**src/rtl/get_signal_multi.sv**
```systemverilog
// Samples NUM_CH serial ADCs sharing SCLK/CS once per SAMPLE_PERIOD and streams the
// 12-bit results as AXI4-Stream words, one frame of NUM_CH words written atomically into a FIFO.
module get_signal_multi #(
    parameter int NUM_CH                 = 2,
    parameter int CLK_TRIG               = 2,
    parameter int SAMPLE_PERIOD          = 128,
    parameter int RAM_ADDR_WIDTH         = 3,
    parameter int SIGNED_OUT             = 0,
    parameter int C_M00_AXIS_TDATA_WIDTH = 16,
    localparam int CHW = (NUM_CH > 1) ? $clog2(NUM_CH) : 1
) (
    input  logic                                  m00_axis_aclk,
    input  logic                                  m00_axis_aresetn,
    input  logic                                  enable,
    output logic                                  m00_axis_tvalid,
    output logic [C_M00_AXIS_TDATA_WIDTH-1:0]     m00_axis_tdata,
    output logic [C_M00_AXIS_TDATA_WIDTH/8-1:0]   m00_axis_tstrb,
    output logic [CHW-1:0]                        m00_axis_tuser,
    output logic                                  m00_axis_tlast,
    input  logic                                  m00_axis_tready,
    output logic                                  spi_clock,
    output logic                                  spi_chipselect,
    input  logic [NUM_CH-1:0]                     spi_data,
    output logic                                  overflow,
    input  logic                                  clear_overflow
);

    localparam int TDW   = C_M00_AXIS_TDATA_WIDTH;
    localparam int AW    = RAM_ADDR_WIDTH;
    localparam int DEPTH = 1 << AW;
    localparam int EW    = 1 + CHW + TDW;
    localparam int TW    = (CLK_TRIG > 1) ? $clog2(CLK_TRIG) : 1;
    localparam int PW    = (SAMPLE_PERIOD > 1) ? $clog2(SAMPLE_PERIOD) : 1;

    localparam logic [TW-1:0]  TICK_LAST = TW'(CLK_TRIG - 1);
    localparam logic [PW-1:0]  CNT_LAST  = PW'(SAMPLE_PERIOD - 1);
    localparam logic [CHW-1:0] CH_LAST   = CHW'(NUM_CH - 1);

    typedef enum logic [2:0] {
        S_IDLE,
        S_SETUP,
        S_SHIFT,
        S_HOLD,
        S_PUSH
    } state_t;

    state_t           r_state, w_state_nxt;
    logic [TW-1:0]    r_tick, w_tick_nxt;
    logic [4:0]       r_half, w_half_nxt;
    logic             r_sclk, w_sclk_nxt;
    logic             r_cs, w_cs_nxt;
    logic [CHW-1:0]   r_pidx, w_pidx_nxt;
    logic             w_shift_en;
    logic             w_wr;
    logic             w_drop;

    logic [PW-1:0]    r_cnt;
    logic             w_start;
    logic             w_tick_done;

    logic [15:0]      r_shift [NUM_CH];
    logic [EW-1:0]    r_mem [DEPTH];
    logic [AW-1:0]    r_wptr, r_rptr;
    logic [AW:0]      r_count;
    logic             w_pop;
    logic [AW+1:0]    w_free;
    logic [EW-1:0]    w_word;
    logic [EW-1:0]    w_rd;
    logic             r_overflow;

    // Discards the four leading zeros; signed mode flips offset-binary into two's complement.
    function automatic logic [TDW-1:0] fmt_sample(input logic [15:0] sh);
        logic [11:0]    s;
        logic [11:0]    t;
        logic [TDW-1:0] r;
        s = sh[11:0];
        t = {~s[11], s[10:0]};
        if (SIGNED_OUT != 0) r = {{(TDW-12){t[11]}}, t};
        else                 r = {{(TDW-12){1'b0}}, s};
        return r;
    endfunction

    always_ff @(posedge m00_axis_aclk or negedge m00_axis_aresetn) begin
        if (!m00_axis_aresetn)                r_cnt <= '0;
        else if (!enable || r_cnt == CNT_LAST) r_cnt <= '0;
        else                                  r_cnt <= r_cnt + 1'b1;
    end

    assign w_start     = enable && (r_cnt == '0);
    assign w_tick_done = (r_tick == TICK_LAST);

    always_ff @(posedge m00_axis_aclk or negedge m00_axis_aresetn) begin
        if (!m00_axis_aresetn) begin
            r_state <= S_IDLE;
            r_tick  <= '0;
            r_half  <= '0;
            r_sclk  <= 1'b1;
            r_cs    <= 1'b1;
            r_pidx  <= '0;
        end else begin
            r_state <= w_state_nxt;
            r_tick  <= w_tick_nxt;
            r_half  <= w_half_nxt;
            r_sclk  <= w_sclk_nxt;
            r_cs    <= w_cs_nxt;
            r_pidx  <= w_pidx_nxt;
        end
    end

    always_comb begin
        w_state_nxt = r_state;
        w_tick_nxt  = r_tick;
        w_half_nxt  = r_half;
        w_sclk_nxt  = r_sclk;
        w_cs_nxt    = r_cs;
        w_pidx_nxt  = r_pidx;
        w_shift_en  = 1'b0;
        w_wr        = 1'b0;
        w_drop      = 1'b0;
        case (r_state)
            S_IDLE: begin
                if (w_start) begin
                    w_state_nxt = S_SETUP;
                    w_cs_nxt    = 1'b0;
                    w_tick_nxt  = '0;
                end
            end
            S_SETUP: begin
                if (w_tick_done) begin
                    w_state_nxt = S_SHIFT;
                    w_sclk_nxt  = 1'b0;
                    w_tick_nxt  = '0;
                    w_half_nxt  = '0;
                end else begin
                    w_tick_nxt = r_tick + 1'b1;
                end
            end
            S_SHIFT: begin
                // Even halves are SCLK low, odd halves high; data is captured on each rise.
                if (w_tick_done) begin
                    w_tick_nxt = '0;
                    if (r_half == 5'd31) begin
                        w_state_nxt = S_HOLD;
                        w_cs_nxt    = 1'b1;
                    end else begin
                        w_half_nxt = r_half + 1'b1;
                        w_sclk_nxt = ~r_sclk;
                        w_shift_en = ~r_sclk;
                    end
                end else begin
                    w_tick_nxt = r_tick + 1'b1;
                end
            end
            S_HOLD: begin
                if (w_tick_done) begin
                    w_state_nxt = S_PUSH;
                    w_tick_nxt  = '0;
                    w_pidx_nxt  = '0;
                end else begin
                    w_tick_nxt = r_tick + 1'b1;
                end
            end
            S_PUSH: begin
                if (r_pidx == '0 && w_free < (AW+2)'(NUM_CH)) begin
                    w_drop      = 1'b1;
                    w_state_nxt = S_IDLE;
                end else begin
                    w_wr = 1'b1;
                    if (r_pidx == CH_LAST) w_state_nxt = S_IDLE;
                    else                   w_pidx_nxt  = r_pidx + 1'b1;
                end
            end
            default: w_state_nxt = S_IDLE;
        endcase
    end

    always_ff @(posedge m00_axis_aclk) begin
        if (w_shift_en) begin
            for (int ch = 0; ch < NUM_CH; ch++) begin
                r_shift[ch] <= {r_shift[ch][14:0], spi_data[ch]};
            end
        end
    end

    // Free space includes the slot released by a pop in the same cycle.
    assign w_pop  = (r_count != '0) && m00_axis_tready;
    assign w_free = (AW+2)'(DEPTH) - (AW+2)'(r_count) + (AW+2)'(w_pop);
    assign w_word = {(r_pidx == CH_LAST), r_pidx, fmt_sample(r_shift[r_pidx])};

    always_ff @(posedge m00_axis_aclk) begin
        if (w_wr) r_mem[r_wptr] <= w_word;
    end

    always_ff @(posedge m00_axis_aclk or negedge m00_axis_aresetn) begin
        if (!m00_axis_aresetn) begin
            r_wptr  <= '0;
            r_rptr  <= '0;
            r_count <= '0;
        end else begin
            if (w_wr)  r_wptr <= r_wptr + 1'b1;
            if (w_pop) r_rptr <= r_rptr + 1'b1;
            case ({w_wr, w_pop})
                2'b10:   r_count <= r_count + 1'b1;
                2'b01:   r_count <= r_count - 1'b1;
                default: r_count <= r_count;
            endcase
        end
    end

    always_ff @(posedge m00_axis_aclk or negedge m00_axis_aresetn) begin
        if (!m00_axis_aresetn)   r_overflow <= 1'b0;
        else if (w_drop)         r_overflow <= 1'b1;
        else if (clear_overflow) r_overflow <= 1'b0;
    end

    assign w_rd            = r_mem[r_rptr];
    assign m00_axis_tvalid = (r_count != '0);
    assign m00_axis_tdata  = m00_axis_tvalid ? w_rd[TDW-1:0]   : '0;
    assign m00_axis_tuser  = m00_axis_tvalid ? w_rd[TDW +: CHW] : '0;
    assign m00_axis_tlast  = m00_axis_tvalid & w_rd[EW-1];
    assign m00_axis_tstrb  = '1;
    assign spi_clock       = r_sclk;
    assign spi_chipselect  = r_cs;
    assign overflow        = r_overflow;

endmodule

```
**config.mk**
```make
export PLATFORM = ihp-sg13g2
export DESIGN_NAME = get_signal_multi
export DESIGN_NICKNAME = d
export VERILOG_FILES = /design/src/rtl/get_signal_multi.sv
export SDC_FILE = /design/constraint.sdc
export NUM_CORES = 1
export LEC_CHECK = 0
export BUFFER_PORTS_ARGS = -buffer_cell sg13g2_buf_2
export CAP_MARGIN = 20
export CORE_MARGIN = 24
export CORE_UTILIZATION = 56
export DETAILED_ROUTE_END_ITERATION = 8
export PLACE_DENSITY = 0.76
export SKIP_LAST_GASP = 1
export SLEW_MARGIN = 20
export SYNTH_ARGS = -nofsm -noshare
export SYNTH_HDL_FRONTEND = slang
export SYNTH_SLANG_ARGS = --single-unit
```
**constraint.sdc**
```tcl
create_clock -name m00_axis_aclk -period 3.1 [get_ports m00_axis_aclk]
set_clock_uncertainty 0.2 [all_clocks]
set_input_delay 0 -clock m00_axis_aclk [delete_from_list [all_inputs] [get_ports m00_axis_aclk]]
set_output_delay 0 -clock m00_axis_aclk [all_outputs]
set_load 0.005 [all_outputs]
```
Word-level counts from Yosys, hierarchy flattened
Memories as Yosys holds them, arrays and structs flattened. Cells that the tools add are included.

Memories: 2. Bits in registers: 30. Output and inout port bits: 24. Bits in writable memories: 144.

Memory list: r_mem (depth 8, width 14, rd ports 1, clocked after Yosys merged registers in 0, wr ports 1, RTL line 62) `logic [EW-1:0] r_mem [DEPTH];`; r_shift (depth 2, width 16, rd ports 3, clocked after Yosys merged registers in 0, wr ports 2, RTL line 61) `logic [15:0] r_shift [NUM_CH];`.

Magnitude comparators: 1. Bitwise operators: 3. Add/sub/neg operators: 10. Equal/unequal tests: 16. Muxes and demuxes: 42. Reduce and logical (&&, ||, !) cells: 20.

Operators by type and width (number): $mux W1 (23); $mux W3 (7); $mux W16 (1); $mux W5 (3); $pmux W3 S5 (1); $ne A2 B2 Y1 const B (7); $reduce_bool A2 Y1 (6); $pmux W5 S2 (1); $pmux W1 S2 (4); $pmux W4 S2 (1); $reduce_and A4 Y1 (2); $add A7 B1 Y7 const B (1); $eq A7 B7 Y1 const B (1); $logic_not A7 Y1 (1); $mux W7 (1); $add A3 B1 Y3 const B (2); $eq A3 B2 Y1 const B (2); $reduce_and A6 Y1 (1); $add A5 B1 Y5 (1); $add A5 B1 Y5 const B (1); $eq A5 B5 Y1 const B (1); $lt A5 B2 Y1 const B (1); $sub A4 B4 Y5 const A (1); $add A4 B1 Y4 const B (1); 17 further kinds (21).

Depth between registers and ports, before layout
Gate-level depths: netlist (run 1).

Word-level depth: 9. Gate-level depth with buffers: 10. Depth with buffers taken out: 7.

Least setup slack after synthesis (run 1)
No wires, ideal clock.

Kind: register to register. Start point: register r_count[1]. End point: memory r_mem[0][12] (netlist bit). Arrival: 1.210 ns. Library setup time: 0.122 ns. Period minus slack after synthesis: 1.533 ns. Path buffers: 5. Stages on the path, launching flop included: 11. Data required time: 2.778 ns. Setup slack: 1.567 ns. Cells stage by stage: dfrbpq_1 -> buf_8 -> or2_1 -> buf_8 -> nor4_2 -> or3_1 -> buf_8 -> or4_1 -> buf_8 -> buf_8 -> mux2_1.

Longest elaborated chain between the ends: 9.

Ends and longest elaborated chain: from (decl) (RTL line 64) `logic [AW:0] r_count;`; from (signal assigned) (RTL line 203) `2'b10: r_count <= r_count + 1'b1;`; from (signal assigned) (RTL line 204) `2'b01: r_count <= r_count - 1'b1;`; from (signal assigned) (RTL line 205) `default: r_count <= r_count;`; parallel branches: the longest is 2 deep, another holds $sub A4 B4 Y5; $add A5 B1 Y5 * (RTL line 187) `assign w_free = (AW+2)'(DEPTH) - (AW+2)'(r_count) + (AW+2)'(w_pop);`; $lt A5 B2 Y1 * (RTL line 164) `if (r_pidx == '0 && w_free < (AW+2)'(NUM_CH)) begin`; $logic_and A1 B1 Y1 * (RTL line 164); $mux W1 * (RTL line 164); $mux W1 * (RTL line 120) `case (r_state)`; $mux W1 * (RTL line 191) `if (w_wr) r_mem[r_wptr] <= w_word;`; $mux W1 (not written as such) * (RTL line 191); to (decl) (RTL line 62).

Every way passes the cells marked *.

Final worst setup path (run 1)
Start point: register r_count[0]. End point: memory r_mem[0][8] (netlist bit).

The elaborated chain is that of the path after synthesis.

==> results of run 1 <==
through the flow:
step / cell area, sq um / hold slack (ps) / total power, uW / setup WS, ps / utilization (%)
after global placement: 14400 / -19.8 / 4650 / 1110 / 61.0
after floorplan: 14700 / -113 / 4480 / 1570 / -
final: 16100 / 34.7 / 6870 / 1020 / 68.1
after CTS: 16100 / 26.3 / 6900 / 991 / 68.1
after global routing: 16100 / 28.5 / 7120 / 889 / 68.1
after detailed placement: 14400 / -9.32 / 4680 / 1040 / 61.0
registers in the layout, indices dropped and copies added, names as in the netlist:
signal	cells
r_state	3
overflow	1
r_rptr	3
r_shift	24
r_tick	1
r_cnt	7
spi_chipselect	1
r_count	4
r_wptr	3
r_half	5
r_mem	104
spi_clock	1
r_pidx	1
synthesized netlist by cell type (all sizes together):
library cell	count	area (sq um)
tielo	1	7.26
mux2	141	2560
nor2b	6	54.4
and2	6	54.4
nand2	23	171
nand3b	1	12.7
o21ai	8	72.6
or3	2	25.4
a22oi	2	21.7
inv	13	72.6
dfrbpq	158	7740
nand2b	18	163
a21o	1	12.7
or2	4	36.3
and4	1	14.5
nor3	7	70.8
tiehi	1	7.26
mux4	26	991
nand3	7	63.5
nand4	9	98.0
buf	60	782
a221oi	2	29.0
xor2	4	58.1
nor4	5	87.1
and3	3	38.1
or4	1	14.5
nor2	19	145
xnor2	13	189
a21oi	20	181
how the worst min path moves through the flow:
stage / slack, ps / cells past startpoint / startpoint / endpoint
after floorplan: -110 / 1 / enable / r_cnt[4]
after global placement: -20 / 2 / enable / r_cnt[5]
after detailed placement: -9 / 2 / spi_data[0] / r_shift[0][0]
after CTS: 30 / 2 / m00_axis_aresetn / r_wptr[2]
after global routing: 30 / 2 / m00_axis_aresetn / r_wptr[2]
final: 30 / 2 / m00_axis_aresetn / r_wptr[2]
what timing repair did:
item,CTS,global route
hold endpoints to repair,43,0
setup buffers,0,0
hold buffers,10,0
gates resized for setup,0,0
critical path, cell delays in order, from the launching register on:
cell	delay, ps
dfrbpq_1	260
nand2b_1	160
nor4_2	200
or3_1	170
buf_1	190
or4_1	250
buf_1	300
mux2_1	230
power by group through the flow:
stage	clock network (uW)	registers [uW]	logic [uW]
after floorplan	0	3290	1190
after global placement	0	3390	1260
after detailed placement	0	3400	1280
after CTS	2220	3380	1300
after global routing	2320	3410	1400
final	2200	3370	1300
metal layers:
| layer | track usage, % | share of wire, % |
|---|---|---|
| Metal5 | 0 | 0 |
| Metal4 | 0.0105 | 1.2 |
| Metal2 | 17.8 | 55 |
| Metal3 | 11.2 | 44 |
kinds of logic (layout without fill, tap and decap cells):
family | count (synthesis) | after routing | synth area share, %
mux | 167 | 167 | 25.8
flops | 158 | 158 | 56.2
other cells | 2 | 134 | 0.105
buf+inv | 73 | 134 | 6.21
xor+xnor | 17 | 17 | 1.79
simple gates | 112 | 112 | 7.62
compound gates | 33 | 33 | 2.31
layout make-up:
| cell class | instances | area, sq um | share of cell area [%] |
|---|---|---|---|
| flip-flops and latches | 158 | 7740 | 48.1 |
| multi-input cells | 329 | 5160 | 32.1 |
| tie cells | 134 | 973 | 6.04 |
| repair buffers | 70 | 642 | 3.99 |
| clock buffers | 49 | 1500 | 9.34 |
| clock inverters | 2 | 10.9 | 0.0676 |
| inverters | 13 | 72.6 | 0.451 |
==> flow_summary.toml, run 1 <==
[routing]
drcViolationCount = 0
wl_metal3_mm = 9.26
wl_per_cell_um = 28.2
via_per_inst = 6.04
dr_wl_metal4_um = 246
ant_nets = 0
vias = 4561
dr.pass1.iters = 4
drt-metal2-wl_mm = 11.8
drt_wl_total_mm = 21.3
drt_iter0_markers = 193

[global_routing]
antenna_found_initial = 0
grt_pass1_vias = 5095
grtUsageTotal_pct = 7.08
overflow = 0
grt_start_max_net_pins = 17
grt_pass1_wl_mm = 34.5

[sta]
setup_viol = 0
rsz0062_at_grt = "false"
fin_setup_tns_ps = 0
hold_viol_final = 0
fanout_violations = 1
max_slew.worst_pin.slew_ps = 608
slew_headroom_pct = 75.7
slew_violations = 0
min_period_ps = 2080
timing.fmax_ghz = 0.481
finalCritPeriodShare_pct = 67.0

[pwr]
p_switching_uw = 1400
power_density_nw_per_um2 = 427
swShare_pct = 20.4
p_leak_uw = 0.589
pwr-share-clk_pct = 32.0
p_seq_share_pct = 49.1
power_frac_comb_pct = 18.8
intPower_uw = 5470
peakVddDrop_mv = 5.74

[final_layout]
fill_cells = 1003
drive_gt1_share_pct = 10.7
layout_commonest_cell = "dfrbpq_1"
layout_common_cells = "158 x dfrbpq_1, 141 x mux2_1, 130 x tiehi"
fin_cells = 755
syn_to_final_growth_pct = 16.9
nets = 762
antenna_cells = 0

[synth]
syn_area_sq_um = 13800
synthDistinctLibCells = 38
synth_seq_cells = 158
synth_warnings = 1
syn-instance-count = 562
avgSynthCellArea_sq_um = 24.5
seq_area_frac_synth_pct = 56.2

[setup_path]
rrSetupSlack_ps = 1020
worstSetupEndpointType = "register"
r2r_start = "r_count[0]"
worstPathArrival_ps = 2120
crit_type = "register to register"
start_kind = "register"
reg2reg_depth = 7
crit_fanout = 8
crit_end = "r_mem[0][8]"
startpoint = "r_count[0]"
r2r_end = "r_mem[0][8]"
cp.required_ps = 3150

[clocking]
cts_buffers = 49
cts_root_buf = "buf_8"
clk_latency_ps = 370
tritoncts = "done"
clkSinkCount = 158
h-tree-depth = 5
clock_path_buffers = 3
clk_pin_slew_ps = 30

[outcome]
violations = "fanout limit"
status = "finished, violations left"

[floorplan]
die_h_um = 205
nWellTaps = 0
core_sq_um = 23700
num_io_pins = 31
rows = 40
start_util_pct = 58.2
fp.dieW_um = 205
die-area_sq_um = 41900

[hold_path]
hp-class = "input pin to async pin"

[placement]
gp_congestion = 0.478
hpwl_mm = 15.2
port_buffers = 24
dp_cells = 694

[job]
maxCapViolations = 0
Power figures use the tool's default switching activity.
==> inputs of run 2 (changes only) <==
- ABC_AREA: not set -> 1
- clock period: 3.1 -> 2.2 ns (I/O delays scaled with it)
==> flow_summary.toml, run 2 <==
[outcome]
status = "finished, violations left"
violations = "fanout limit"

[pwr]
power_density_nw_per_um2 = 507
total_power_uw = 8270
peakVddDrop_mv = 6.92
p_leak_uw = 0.566

[synth]
synth.most_common_cell = "dfrbpq_1"
syn-instance-count = 743
synthDistinctLibCells = 30
synth_comb_area_leader = "simple AND/OR/NAND/NOR gates"
seq_area_frac_synth_pct = 56.8
ys.flop_type = "dfrbpq_1"
yosysTopAreaCell = "dfrbpq_1"
ys_top_cells_by_count = "158 x dfrbpq_1, 84 x mux2_1, 74 x a21oi_1"
syn_area_sq_um = 13600
avgSynthCellArea_sq_um = 18.3
synthSimpleGateAreaFrac_pct = 13.4
synth_warnings = 1
synth_seq_cells = 158
synth_area_leaders = "dfrbpq_1 57%, mux2_1 11%, a21oi_1 4.9%"
synth-compound-area-share_pct = 10.4
muxShareOfSynthArea_pct = 11.2
synthXorXnorAreaFrac_pct = 0.852
synth_top_area_share_pct = 56.8

[clocking]
clk_latency_ps = 370
postCtsSetupRepairBufs = 0
tritoncts = "done"
clkSinkCount = 158
cts_buffers = 49
clock_path_buffers = 3
clk_pin_slew_ps = 20
cts_root_buf = "buf_8"
h-tree-depth = 5

[routing]
ant_nets = 0
vias = 5628
wl_per_cell_um = 24.5
via_per_inst = 5.90
drt-metal2-wl_mm = 12.8
drcViolationCount = 0
dr_wl_metal4_um = 953
dr.pass1.iters = 4
drt_iter0_markers = 313
wl_metal3_mm = 9.67
drt_wl_total_mm = 23.4

[global_routing]
grtUsageTotal_pct = 7.70
grt_start_max_net_pins = 17
overflow = 0
grt_pass1_vias = 5785
antenna_found_initial = 0
grt_pass1_wl_mm = 37.8

[sta]
fanout_violations = 1
rsz0062_at_grt = "false"
hold_viol_final = 0
min_period_ps = 1920
slew_headroom_pct = 78.2
slew_violations = 0
fin_hold_ws_ps = 65.6
timing.fmax_ghz = 0.521
max_slew.worst_pin.slew_ps = 547
setup_viol = 0
final.setup.worst_slack_ps = 282
fin_setup_tns_ps = 0
finalCritPeriodShare_pct = 87.2

[setup_path]
crit_type = "register to output pin"
path_depth = 7
crit_fanout = 8
crit_family = "simple AND/OR/NAND/NOR gates"
path_cells = "inv_1 -> nor2_1 -> buf_1 -> a22oi_1 -> nand3_1 -> and3_1 -> buf_2"
worstSetupEndpointType = "output pin"
cp_slowest_cell = "nor2_1"
worstPathArrival_ps = 1720
crit_path_max_incr_delay_ps = 310
cp.required_ps = 2000
crit_end = "m00_axis_tdata[4]"
r2r_start = "r_state[1]"
reg2reg_depth = 11
cp_num_buf_inv = 3
start_kind = "register"
r2r_end = "r_shift[0][8]"
startpoint = "r_rptr[1]"
rrSetupSlack_ps = 310

[placement]
port_buffers = 24
hpwl_mm = 17.6
gp_congestion = 0.482
post-place-ws_ps = 340
dp_cells = 891

[floorplan]
die-area_sq_um = 41600
core_sq_um = 23600
rows = 40
start_util_pct = 57.8
nWellTaps = 0
die_h_um = 204
fp.dieW_um = 204
num_io_pins = 31

[final_layout]
multi_input_area_sq_um = 4890
layout_common_cells = "158 x dfrbpq_1, 130 x tiehi, 84 x mux2_1"
syn_to_final_growth_pct = 19.6
largest_register = "r_mem"
layout_commonest_cell = "dfrbpq_1"
nets = 961
regArea_sq_um = 7740
top_regs = "r_mem: 104 flops, r_shift: 24 flops, r_cnt: 7 flops"
antenna_cells = 0
fill_cells = 1076
largest_reg_flops = 104
drive_gt1_share_pct = 10.9
fin_cells = 954

[job]
maxCapViolations = 0

[hold_path]
hp-class = "register to register"
worstHoldPathCells = 1
## run 2: changes by cell type in the layout (fill, tap and decap cells not counted), sizes merged, moves of 11 or more
cell	before	now
a21oi	20	74
a22oi	2	16
nand3	7	42
inv	15	70
o21ai	8	62
mux4	26	0
buf	109	125
nand2	23	74
nand2b	18	7
mux2	141	84
nor2	19	53
## run 2: worst min path at each step
stage               startpoint         to  slack, ps
4_1_cts        m00_axis_tready  r_rptr[0]         50
5_1_grt        m00_axis_tready  r_rptr[0]         50
6_report              r_cnt[0]   r_cnt[0]         70
2_1_floorplan   clear_overflow   overflow       -120
3_5_place_dp    clear_overflow   overflow        -30
3_3_place_gp    clear_overflow   overflow        -50
## run 2: final cells by class
cell class                      count  area share, %
Clock inverter                      2         0.0668
Multi-Input combinational cell    455           30.0
Timing Repair Buffer               88           4.89
Inverter                           68           2.39
Sequential cell                   158           47.5
Tie cell                          134           5.97
Clock buffer                       49           9.23
## run 2: kinds of logic (layout without fill, tap and decap cells)
kind of cell    count (synthesis)  in the layout
simple gates                  210            210
flops                         158            158
compound gates                153            153
buf+inv                       128            207
mux                            84             84
xor+xnor                        8              8
other cells                     2            134
## run 2: through the flow
stage | cell area (sq um) | util [%]
global placement | 14600 | 61.9
CTS | 16300 | 69.1
global route | 16300 | 69.1
detailed placement | 14600 | 61.9
floorplan | 14600 | -
finish | 16300 | 69.1
## run 2: routing by layer
metal	vias to the layer above	part of all wire [%]	track usage (%)
Metal5	-	0	0
Metal4	0	4.1	0
Metal3	160	41	11.5
Metal2	2577	55	20.3
Metal1	2891	-	-
## run 2: what timing repair did
action	in CTS	in global routing
endpoints found under the hold margin	53	0
gates resized for setup	0	0
hold buffers	12	0
## run 2: report_power, final
group          total, uW  switching [uW]  internal [uW]
clock network       3100             939           2160
logic               1190             733            454
registers           3990            76.0           3910
total               8270            1750           6520
